==> src/rtl/membrane_debug_serializer_pkg.sv <==
`default_nettype none
// ============================================================================
// Module      : membrane_debug_serializer_pkg
// Description : Shared FSM encoding, frame header and payload sizing helper.
//               The CHECKSUM state exists only with DEBUG_FRAME_CHECKSUM_EN.
// Revision    : 1.0 - initial release
// ============================================================================
package membrane_debug_serializer_pkg;

    typedef enum logic [1:0] {
        ST_IDLE     = 2'd0,
        ST_HEADER   = 2'd1,
`ifdef DEBUG_FRAME_CHECKSUM_EN
        ST_PAYLOAD  = 2'd2,
        ST_CHECKSUM = 2'd3
`else
        ST_PAYLOAD  = 2'd2
`endif
    } state_t;

    localparam logic [7:0] c_frame_header = 8'hA5;

    // Potentials plus both spike vectors, rounded up to whole bytes.
    function automatic int calc_payload_bytes(input int n1, input int n2, input int pw);
        return ((n1 + n2) * pw + n1 + n2 + 7) / 8;
    endfunction

endpackage
`default_nettype wire

==> src/rtl/membrane_debug_serializer_byte_mux.sv <==
`default_nettype none
// ============================================================================
// Module      : debug_byte_mux
// Description : Selects byte i_index of the captured payload register.
// Revision    : 1.0 - initial release
// ============================================================================
module debug_byte_mux
    import membrane_debug_serializer_pkg::*;
#(
    parameter int NB = 9,
    parameter int IW = 4
) (
    input  logic [NB*8-1:0] i_payload,
    input  logic [IW-1:0]   i_index,
    output logic [7:0]      o_byte
);

    logic [7:0] w_bytes [NB];

    genvar g;
    generate
        for (g = 0; g < NB; g++) begin : g_byte_slice
            assign w_bytes[g] = i_payload[g*8 +: 8];
        end
    endgenerate

    // Indices past the last byte read as zero.
    always_comb begin
        o_byte = 8'h00;
        for (int k = 0; k < NB; k++) begin
            if (i_index == IW'(k)) begin
                o_byte = w_bytes[k];
            end
        end
    end

endmodule
`default_nettype wire

==> src/rtl/membrane_debug_serializer.sv <==
`default_nettype none
// ============================================================================
// Module      : membrane_debug_serializer
// Description : Captures a spike/membrane snapshot and streams it as a
//               header-led byte frame over a valid/ready link. Optional
//               trailing XOR checksum under DEBUG_FRAME_CHECKSUM_EN.
// Revision    : 1.0 - initial release
// ============================================================================
module membrane_debug_serializer
    import membrane_debug_serializer_pkg::*;
#(
    parameter int N1 = 8,
    parameter int N2 = 2,
    parameter int PW = 6
) (
    input  logic                   clk,
    input  logic                   reset,
    input  logic                   enable,
    input  logic                   snapshot,
    input  logic [(N1+N2)*PW-1:0]  membrane_potential_in,
    input  logic [N1-1:0]          spikes_layer1,
    input  logic [N2-1:0]          spikes_out,
    output logic [7:0]             tx_data,
    output logic                   tx_valid,
    input  logic                   tx_ready,
    output logic                   busy,
    output logic [7:0]             drop_count
);

    localparam int c_pbits = (N1 + N2) * PW + N1 + N2;
    localparam int c_nb    = calc_payload_bytes(N1, N2, PW);
    localparam int c_iw    = (c_nb > 1) ? $clog2(c_nb) : 1;
    localparam logic [c_iw-1:0] c_last_index = c_iw'(c_nb - 1);

    state_t              r_state;
    state_t              w_state_next;
    logic [c_nb*8-1:0]   r_payload;
    logic [c_nb*8-1:0]   w_snapshot_bits;
    logic [c_iw-1:0]     r_index;
    logic [7:0]          r_drop_count;
    logic [7:0]          w_payload_byte;
    logic                w_request;
    logic                w_capture;
    logic                w_drop;
    logic                w_xfer;
    logic                w_last_byte;

    assign w_request   = snapshot & enable;
    assign w_capture   = w_request && (r_state == ST_IDLE);
    assign w_drop      = w_request && (r_state != ST_IDLE);
    assign tx_valid    = (r_state != ST_IDLE);
    assign busy        = (r_state != ST_IDLE);
    assign w_xfer      = tx_valid & tx_ready;
    assign w_last_byte = (r_index == c_last_index);
    assign drop_count  = r_drop_count;

    always_comb begin
        w_snapshot_bits = '0;
        w_snapshot_bits[c_pbits-1:0] = {spikes_out, spikes_layer1, membrane_potential_in};
    end

    debug_byte_mux #(
        .NB (c_nb),
        .IW (c_iw)
    ) u_byte_mux (
        .i_payload (r_payload),
        .i_index   (r_index),
        .o_byte    (w_payload_byte)
    );

`ifdef DEBUG_FRAME_CHECKSUM_EN
    logic [7:0] r_checksum;

    // Seeded with the header at capture, folded in as each payload byte leaves.
    always_ff @(posedge clk) begin
        if (!reset) begin
            r_checksum <= 8'h00;
        end else if (w_capture) begin
            r_checksum <= c_frame_header;
        end else if (w_xfer && (r_state == ST_PAYLOAD)) begin
            r_checksum <= r_checksum ^ w_payload_byte;
        end
    end
`endif

    always_comb begin
        tx_data = 8'h00;
        case (r_state)
            ST_HEADER:   tx_data = c_frame_header;
            ST_PAYLOAD:  tx_data = w_payload_byte;
`ifdef DEBUG_FRAME_CHECKSUM_EN
            ST_CHECKSUM: tx_data = r_checksum;
`endif
            default:     tx_data = 8'h00;
        endcase
    end

    always_comb begin
        w_state_next = r_state;
        case (r_state)
            ST_IDLE: begin
                if (w_capture) begin
                    w_state_next = ST_HEADER;
                end
            end
            ST_HEADER: begin
                if (w_xfer) begin
                    w_state_next = ST_PAYLOAD;
                end
            end
            ST_PAYLOAD: begin
                if (w_xfer && w_last_byte) begin
`ifdef DEBUG_FRAME_CHECKSUM_EN
                    w_state_next = ST_CHECKSUM;
`else
                    w_state_next = ST_IDLE;
`endif
                end
            end
`ifdef DEBUG_FRAME_CHECKSUM_EN
            ST_CHECKSUM: begin
                if (w_xfer) begin
                    w_state_next = ST_IDLE;
                end
            end
`endif
            default: w_state_next = ST_IDLE;
        endcase
    end

    always_ff @(posedge clk) begin
        if (!reset) begin
            r_state <= ST_IDLE;
        end else begin
            r_state <= w_state_next;
        end
    end

    // Payload is written only at capture, so a dropped snapshot cannot disturb it.
    always_ff @(posedge clk) begin
        if (!reset) begin
            r_payload    <= '0;
            r_index      <= '0;
            r_drop_count <= 8'h00;
        end else begin
            if (w_capture) begin
                r_payload <= w_snapshot_bits;
                r_index   <= '0;
            end else if (w_xfer && (r_state == ST_PAYLOAD)) begin
                r_index <= w_last_byte ? '0 : r_index + c_iw'(1);
            end
            if (w_drop && (r_drop_count != 8'hFF)) begin
                r_drop_count <= r_drop_count + 8'd1;
            end
        end
    end

endmodule
`default_nettype wire

==> config.mk <==
export PLATFORM = ihp-sg13g2
export DESIGN_NAME = membrane_debug_serializer
export DESIGN_NICKNAME = d
export VERILOG_FILES = /design/src/rtl/membrane_debug_serializer_pkg.sv /design/src/rtl/membrane_debug_serializer_byte_mux.sv /design/src/rtl/membrane_debug_serializer.sv
export SDC_FILE = /design/constraint.sdc
export NUM_CORES = 1
export LEC_CHECK = 0
export BUFFER_PORTS_ARGS = -buffer_cell sg13g2_buf_2
export CORE_MARGIN = 25
export CORE_UTILIZATION = 51
export DETAILED_ROUTE_END_ITERATION = 6
export GPL_TIMING_DRIVEN = 1
export PLACE_DENSITY = 0.78
export SYNTH_ARGS = -nofsm -noshare
export SYNTH_HDL_FRONTEND = slang
export SYNTH_SLANG_ARGS = --single-unit
==> constraint.sdc <==
create_clock -name clk -period 1.04 [get_ports clk]
set_clock_uncertainty 0.05 [all_clocks]
set_input_delay 0.208 -clock clk [delete_from_list [all_inputs] [get_ports clk]]
set_output_delay 0.208 -clock clk [all_outputs]
set_load 0.02 [all_outputs]
==> results of run 1 <==
[kinds of logic (layout without fill, tap and decap cells)]
kind of cell | after synthesis | count (layout) | share of synthesized area
mux | 85 | 85 | 0.192
compound gates | 48 | 48 | 0.0608
other cells | 1 | 84 | 0.000879
xor+xnor | 5 | 5 | 0.00879
simple gates | 160 | 160 | 0.181
flops | 84 | 84 | 0.498
buf+inv | 40 | 267 | 0.0580
[cell usage after synthesis (all sizes together)]
cell type   n
inv        10
and2       82
o21ai      12
nand2      10
or2         1
a22oi      13
and3        7
or3         1
and4        2
xor2        2
tiehi       1
nor4        3
nand4       2
mux4        2
a221oi      8
nor3       11
nand3       7
xnor2       3
mux2       83
nor2b      15
dfrbpq     84
a21oi      15
nand3b      2
buf        30
nand2b      4
nor2       13
[sequential cells by signal, indices dropped and copies added (netlist names)]
name,flops
r_payload,70
r_state,2
r_index,4
drop_count,8
[final cells by class]
class	count	area share
clock buffers	17	0.0333
inverters	10	0.00509
flip-flops and latches	84	0.351
multi-input cells	298	0.321
clock inverters	12	0.00555
tie cells	84	0.0518
repair buffers	228	0.232
[routing by layer]
metal	share of wire	routed length, um	track usage	up-vias
Metal2	0.55	10700	0.211	1781
Metal1	-	-	-	2069
Metal4	0.050	972	0	0
Metal5	0	0	0	-
Metal3	0.41	7940	0.121	153
[worst min path at each step]
| stage | start | cells after the start | to | slack, ns |
|---|---|---|---|---|
| final | reset | 2 | r_payload[62] | 0.05 |
| after global routing | reset | 2 | r_payload[62] | 0.03 |
| after CTS | reset | 2 | r_payload[62] | 0.04 |
| after global placement | drop_count[5] | 3 | drop_count[5] | 0.32 |
| after floorplan | drop_count[7] | 2 | drop_count[7] | 0.30 |
| after detailed placement | drop_count[7] | 3 | drop_count[7] | 0.33 |
[what timing repair did]
item,CTS,global route
pin swaps,13,17
setup endpoints to repair,71,96
setup buffers,7,20
resized for setup,42,36
[placed cells by master (no fill, tap or decap), types with 5 or more instances in the layout]
master	netlist	layout
tiehi	1	84
and2_1	82	81
buf_8	10	43
nor2_2	2	8
a22oi_1	13	13
a21oi_1	15	9
nor2b_2	2	7
a21oi_2	0	6
buf_16	0	11
nor2_1	11	5
mux2_1	82	82
inv_1	8	19
buf_1	13	78
nand2_1	9	7
nor3_1	11	7
and3_1	6	5
nor2b_1	13	8
nand3_1	7	7
a221oi_1	8	8
dfrbpq_2	0	9
buf_2	2	109
dfrbpq_1	84	75
o21ai_1	12	12
[power by group]
group / switching (W) / internal [W]
combinational: 0.000296 / 0.000492
sequential: 0.0000640 / 0.00454
clock: 0.000877 / 0.00119
total: 0.00124 / 0.00623
[critical path, cell delays in order, from the launching register on]
cell and delay, ns:
dfrbpq_2 0.21, buf_8 0.10, buf_1 0.07, mux2_1 0.13
nand4_1 0.12, o21ai_1 0.06, a221oi_1 0.07, o21ai_1 0.14
buf_2 0.14
[metrics by stage]
step            util  power (W)  area [um^2]
4_1_cts        0.717    0.00744        11300
6_report       0.744    0.00747        11800
3_3_place_gp   0.660    0.00529        10400
2_1_floorplan      -    0.00504         9000
3_5_place_dp   0.661    0.00531        10400
5_1_grt        0.744    0.00772        11800
==> impl_metrics.csv, run 1 <==
group,metric,value,unit
sta,hold_viol_final,0,
final_layout,multi_input_area,0.00378,mm^2
yosys,ys_warn_count,1,
route,wirelength,19600,um
hold_path,hp-class,"in -> reg",
worst_setup_path,worstSetupStartpoint,"r_index[0]",
final_layout,num_antenna_cells,0,
floorplan,die_area,0.0314,mm^2
clock_tree,cts_hold_buffers,0,
floorplan,die_y,177,um
global_route,grt_pass1_vias,3985,
route,vias_per_cell,5.46,
clock_tree,cts_made_buffers,17,
pwr,ir_worst_vdd,0.00942,V
final_layout,stdcell_count,733,
worst_setup_path,crit_required,0.78,ns
route,first_pass_iters,5,
placement,gp_congestion,0.507,
yosys,synthDistinctLibCells,36,
status,status,"finished, violations left",
yosys,netlist_area,0.00826,mm^2
worst_setup_path,cp_max_fo,8,
route,drc,0,
worst_setup_path,arrival,1.37,ns
yosys,yosys_register_bits,84,
floorplan,start_util,0.522,
sta,drv_fanout,1,
clock_tree,clk_pin_slew_worst_paths,0.04,ns
placement,place_hpwl,15100,um
yosys,synth_top_area_share,0.498,
sta,fin_ws,-0.587,ns
worst_setup_path,r2r_start,"r_state[0]",
yosys,avgSynthCellArea,19.5,um^2
yosys,netlist_instances,423,
worst_setup_path,ff2ff_path_depth,9,
global_route,antenna_found_initial,0,
flow_run,maxCapViolCount,0,
worst_setup_path,path_class,"reg -> out",
worst_setup_path,r2r_end,"r_payload[37]",
clock_tree,cts-root-buf,"buf_4",
sta,fin_hold_ws,0.0493,ns
placement,io_buffers,92,
global_route,grt_max_degree,17,
sta,relSlewSlack,0.904,
floorplan,pin_count,93,
worst_setup_path,cp-end-kind,"output pin",
worst_setup_path,rrSetupSlack,-0.11,ns
yosys,synth.yosys.seq_area_share,0.498,
sta,setup_violations,89,
floorplan,rows,33,
worst_setup_path,crit_path_end,"tx_data[7]",
route,vias,4003,
floorplan,die_x,177,um
pwr,power_density,635,mW/mm^2
sta,min_period,1.63,ns
global_route,grt_usage,0.0806,
final_layout,drive_gt1_frac,0.291,
sta,clock.fmax,615,MHz
route,detail_route.wl_per_cell,26.7,um
clock_tree,cts_tree,"built",
pwr,leakage,361,nW
worst_setup_path,worst_setup_path_start_kind,"flip-flop",
clock_tree,clock_latency,0.34,ns
final_layout,fin_nets,798,
route,ant_nets,0,
global_route,grt_overflow,0,
yosys,synth_area_leaders,"dfrbpq_1 50%, mux2_1 18%, and2_1 9.0%",
status,violations,"max-fanout violations, negative setup slack",
sta,rsz0062_at_grt,"true",
sta,final-max-slew-violation-count,0,
clock_tree,clock_sinks,84,
placement,placed_cells,677,
sta,fin_crit_sh,1.56,
placement,post-place-ws,-0.265,ns
sta,tightest_slew,0.240,ns
floorplan,tapCellCount,0,
floorplan,core_area,0.0158,mm^2
route,first_iter_violations,283,
final_layout,syn2layout_area_growth,42.5,%
final_layout,regArea,0.00413,mm^2
yosys,yosys.area.top_type,"dfrbpq_1",
sta,tns,-10.08,ns
final_layout,fillers,642,
clock_tree,cts_max_level,4,
clock_tree,clock_path_buffers,2,
global_route,grt_pass1_wl,28100,um
Power figures use the tool's default switching activity.
==> run 2, diff against run 1 <==
--- a/config.mk
+++ b/config.mk
@@ -7,10 +7,11 @@
 export LEC_CHECK = 0
 export BUFFER_PORTS_ARGS = -buffer_cell sg13g2_buf_2
 export CORE_MARGIN = 25
-export CORE_UTILIZATION = 51
+export CORE_UTILIZATION = 52
+export CTS_BUF_LIST = sg13g2_buf_2 sg13g2_buf_4 sg13g2_buf_8
 export DETAILED_ROUTE_END_ITERATION = 6
 export GPL_TIMING_DRIVEN = 1
-export PLACE_DENSITY = 0.78
+export PLACE_DENSITY = 0.8
 export SYNTH_ARGS = -nofsm -noshare
 export SYNTH_HDL_FRONTEND = slang
 export SYNTH_SLANG_ARGS = --single-unit
==> impl_metrics.csv, run 2 (same netlist as run 1, synthesis figures left out) <==
group,metric,value,unit
worst_setup_path,cp_max_fo,6,
floorplan,die_y,176,um
worst_setup_path,crit_path_end,"tx_data[0]",
placement,place_area,0.0104,mm^2
sta,tightest_slew,0.257,ns
floorplan,die_area,0.0310,mm^2
final_layout,final_common_cell,"buf_2",
sta,relSlewSlack,0.898,
floorplan,pin_count,93,
pwr,combPwrFrac,0.103,
floorplan,tapCellCount,0,
route,first_pass_iters,4,
global_route,grt_overflow,0,
floorplan,rows,32,
clock_tree,cts_max_level,4,
sta,rsz0062_at_grt,"true",
route,first_iter_violations,218,
clock_tree,clock_latency,0.34,ns
pwr,p_switching,0.00125,W
worst_setup_path,worstSetupStartpoint,"r_index[0]",
route,drc,0,
route,ant_nets,0,
pwr,ir_worst_vdd,0.0113,V
status,status,"finished, violations left",
clock_tree,cts-root-buf,"buf_4",
worst_setup_path,worst_setup_path_start_kind,"flip-flop",
final_layout,fin_nets,785,
global_route,grt_max_degree,17,
pwr,p_seq_frac,0.612,
pwr,p_sw_frac,0.166,
worst_setup_path,r2r_end,"r_payload[39]",
worst_setup_path,critPathTopFamily,"compound AO/OA/AOI/OAI gates",
pwr,leakage,327,nW
worst_setup_path,path_cells,"buf_8 > buf_2 > and2_2 > nand2_2 > o21ai_1 > a221oi_1 > o21ai_1 > buf_2",
clock_tree,cts_tree,"built",
route,vias_per_cell,5.51,
global_route,antenna_found_initial,0,
final_layout,mostFrequentLayoutCells,"104 x buf_2, 84 x tiehi, 82 x mux2_1, 81 x and2_1, 73 x dfrbpq_1",
placement,io_buffers,92,
pwr,power_density,644,mW/mm^2
route,detail_route.wl_per_cell,27.2,um
worst_setup_path,critical_path.max_stage_delay,0.23,ns
floorplan,die_x,176,um
global_route,grt_pass1_vias,4070,
final_layout,top_register,"r_payload",
route,wirelength,19700,um
flow_run,maxCapViolCount,0,
worst_setup_path,r2r_start,"r_state[1]",
clock_tree,clock_path_buffers,2,
worst_setup_path,crit_required,0.78,ns
worst_setup_path,cp.depth,8,
clock_tree,clock_sinks,84,
worst_setup_path,path_buf_inv,3,
pwr,pwr-share-clk,0.285,
pwr,intPower,0.00628,W
sta,hold_viol_final,0,
worst_setup_path,cpMaxStageDelayCell,"dfrbpq_2",
final_layout,num_antenna_cells,0,
final_layout,stdcell_count,723,
global_route,grt_pass1_wl,28900,um
worst_setup_path,rrSetupSlack,-0.11,ns
final_layout,fin_area,0.0117,mm^2
sta,clock.fmax,600,MHz
worst_setup_path,cp-end-kind,"output pin",
hold_path,hp-class,"in -> reg",
route,vias,3983,
sta,min_period,1.67,ns
global_route,grt_usage,0.0833,
worst_setup_path,ff2ff_path_depth,7,
clock_tree,clk_pin_slew_worst_paths,0.04,ns
sta,drv_fanout,1,
sta,fin_ws,-0.626,ns
placement,post-place-ws,-0.284,ns
worst_setup_path,arrival,1.41,ns
placement,placed_cells,668,
final_layout,syn2layout_area_growth,41.5,%
sta,setup_violations,86,
final_layout,largest_reg_flops,70,
clock_tree,cts_made_buffers,17,
sta,final-max-slew-violation-count,0,
placement,gp_congestion,0.519,
final_layout,drive_gt1_frac,0.296,
sta,fin_crit_sh,1.60,
status,violations,"max-fanout violations, negative setup slack",
floorplan,start_util,0.545,
floorplan,core_area,0.0152,mm^2
placement,place_hpwl,15000,um
worst_setup_path,path_class,"reg -> out",
## run 2: worst min-delay path by stage
stage	start	end	slack, ns	cells after the start
after CTS	tx_ready	r_state[1]	0.05	3
final	tx_ready	r_state[1]	0.07	3
after detailed placement	drop_count[0]	drop_count[0]	0.31	2
after global routing	membrane_potential_in[13]	r_payload[13]	0.04	3
after global placement	drop_count[0]	drop_count[0]	0.31	2
after floorplan	drop_count[7]	drop_count[7]	0.30	2
## run 2: area by class of cell
cell class / instances / area, um^2
inverters: 10 / 59.9
clock buffers: 20 / 419
fillers: 573 / 3470
tie cells: 84 / 610
repair buffers: 215 / 2590
clock inverters: 12 / 65.3
multi-input cells: 298 / 3810
flip-flops and latches: 84 / 4140
## run 2: what timing repair did
| action | in CTS | in global routing |
|---|---|---|
| gates resized for setup | 51 | 32 |
| setup buffers | 8 | 16 |
| setup endpoints to repair | 83 | 96 |
| hold buffers | 0 | 0 |
| pin swaps | 14 | 33 |
## run 2: per-layer routing
layer   track usage  part of all wire  routed length (um)
Metal5            0                 0                   0
Metal4      0.00216             0.048                 947
Metal3        0.127              0.41                8090
Metal2        0.214              0.54               10600
## run 2: worst reg2reg max path, delay by kind of cell, from the launching register on
family,cells,stage delay [ns]
buf+inv,3,0.31
mux,1,0.16
flops,1,0.20
simple gates,3,0.31
## run 2: power by group through the flow
stage	sequential, W	clock, W	combinational, W
after global placement	0.00465	0	0.000622
after CTS	0.00461	0.00218	0.000726
final	0.00461	0.00215	0.000775
after global routing	0.00462	0.00231	0.000833
after floorplan	0.00462	0	0.000424
after detailed placement	0.00465	0	0.000642
## run 2: through the flow
stage	utilization	hold WS (ns)	total power, W	TNS, ns
floorplan	-	0.297	0.00504	-0.166
global placement	0.683	0.309	0.00527	-5.80
detailed placement	0.683	0.313	0.00529	-7.76
CTS	0.749	0.0545	0.00751	-8.43
global route	0.771	0.0396	0.00776	-14.26
finish	0.771	0.0654	0.00753	-10.65
==> run 3, diff against run 2 <==
--- a/config.mk
+++ b/config.mk
@@ -12,6 +12,7 @@
 export DETAILED_ROUTE_END_ITERATION = 6
 export GPL_TIMING_DRIVEN = 1
 export PLACE_DENSITY = 0.8
+export SETUP_SLACK_MARGIN = 0.3
 export SYNTH_ARGS = -nofsm -noshare
 export SYNTH_HDL_FRONTEND = slang
 export SYNTH_SLANG_ARGS = --single-unit
==> impl_metrics.csv, run 3 (same netlist as run 1, synthesis figures left out) <==
group,metric,value,unit
status,status,"finished, violations left",
status,violations,"max-fanout violations, negative setup slack",
clock_tree,cts_max_level,4,
pwr,finalPower,0.00751,W
placement,gp_congestion,0.517,
final_layout,largest_reg_flops,70,
global_route,antenna_found_initial,0,
worst_setup_path,worstSetupStartpoint,"r_index[2]",
sta,relSlewSlack,0.922,
pwr,power_density,622,mW/mm^2
route,vias,4153,
worst_setup_path,cp_max_fo,7,
final_layout,mostFrequentLayoutCells,"110 x buf_2, 84 x tiehi, 84 x buf_1, 82 x mux2_1, 82 x and2_1",
route,first_pass_iters,4,
global_route,grt_pass1_vias,4099,
sta,fin_hold_ws,0.0732,ns
flow_run,maxCapViolCount,0,
clock_tree,clock_latency,0.34,ns
global_route,grt_usage,0.0863,
pwr,leakage,322,nW
worst_setup_path,path_class,"reg -> out",
floorplan,die_area,0.0310,mm^2
worst_setup_path,r2r_start,"r_state[1]",
floorplan,start_util,0.545,
sta,setup_violations,91,
clock_tree,cts_hold_buffers,0,
final_layout,top_register,"r_payload",
route,vias_per_cell,5.56,
clock_tree,clock_path_buffers,2,
floorplan,die_x,176,um
sta,clock.fmax,611,MHz
sta,tightest_slew,0.194,ns
placement,place_area,0.0105,mm^2
clock_tree,clock_sinks,84,
sta,final-max-slew-violation-count,0,
route,first_iter_violations,253,
worst_setup_path,cp-end-kind,"output pin",
global_route,grt_pass1_wl,29800,um
hold_path,hp-start,"tx_ready",
worst_setup_path,crit_required,0.78,ns
placement,post-place-ws,-0.310,ns
sta,rsz0062_at_grt,"true",
floorplan,pin_count,93,
route,detail_route.wl_per_cell,27.4,um
hold_path,hp-class,"in -> reg",
sta,fin_ws,-0.597,ns
placement,place_hpwl,15000,um
clock_tree,cts-root-buf,"buf_4",
sta,fin_crit_sh,1.57,
global_route,grt_max_degree,17,
route,wirelength,20500,um
pwr,ir_worst_vdd,0.00734,V
final_layout,fillers,510,
floorplan,tapCellCount,0,
clock_tree,clk_pin_slew_worst_paths,0.04,ns
global_route,grt_overflow,0,
sta,min_period,1.64,ns
final_layout,fin_nets,809,
final_layout,drive_gt1_frac,0.303,
sta,drv_fanout,1,
floorplan,core_area,0.0152,mm^2
clock_tree,cts_tree,"built",
final_layout,syn2layout_area_growth,46.3,%
route,drc,0,
placement,io_buffers,92,
floorplan,rows,32,
sta,hold_viol_final,0,
final_layout,final_common_cell,"buf_2",
floorplan,die_y,176,um
final_layout,num_antenna_cells,0,
route,ant_nets,0,
final_layout,fin_area,0.0121,mm^2
worst_setup_path,worst_setup_path_start_kind,"flip-flop",
clock_tree,cts_made_buffers,17,
worst_setup_path,arrival,1.38,ns
-- run 3: what timing repair did --
| item | 4_1_cts | 5_1_grt |
|---|---|---|
| cloned | 0 | 0 |
| resized for setup | 67 | 26 |
| endpoints found under the setup margin | 102 | 102 |
| pin swaps | 14 | 17 |
| setup buffers | 15 | 23 |
-- run 3: final cells by class --
class | count | area (um^2) | area share
clock buffer | 20 | 419 | 0.0347
inverter | 10 | 72.6 | 0.00601
clock inverter | 12 | 65.3 | 0.00541
tie | 84 | 610 | 0.0505
sequential | 84 | 4140 | 0.343
multi-input combinational | 298 | 3790 | 0.314
timing repair buffer | 239 | 2980 | 0.247
-- run 3: routing by layer --
layer   track usage  routed length [um]
Metal5            0                   0
Metal3        0.127                8290
Metal2        0.226               10800
Metal4      0.00374                1380
-- run 3: power breakdown --
| group | switching (W) | internal (W) | total [W] |
|---|---|---|---|
| Sequential | 0.0000621 | 0.00455 | 0.00461 |
| Clock | 0.000891 | 0.00125 | 0.00214 |
| Combinational | 0.000293 | 0.000470 | 0.000763 |
-- run 3: through the flow --
stage,utilization,std cells,setup TNS (ns)
CTS,0.774,724,-8.74
global route,0.797,747,-17.12
finish,0.797,747,-11.32
global placement,0.691,677,-7.78
detailed placement,0.691,677,-8.54
floorplan,-,506,-0.145
-- run 3: worst max-delay path, stage by stage, from the launching register on --
cell,delay (ns)
dfrbpq_2,0.21
buf_4,0.13
buf_4,0.12
nand2b_1,0.10
buf_1,0.08
o21ai_1,0.05
a221oi_1,0.12
o21ai_1,0.11
buf_2,0.12
-- run 3: path summary, 6_finish.rpt --
path	to	slack [ns]	cells after the start
worst max-delay path	tx_data[7]	-0.60	8
worst min-delay path	r_state[1]	0.07	3
worst max register to register	drop_count[5]	-0.20	8
worst min register to register	r_payload[33]	0.35	2
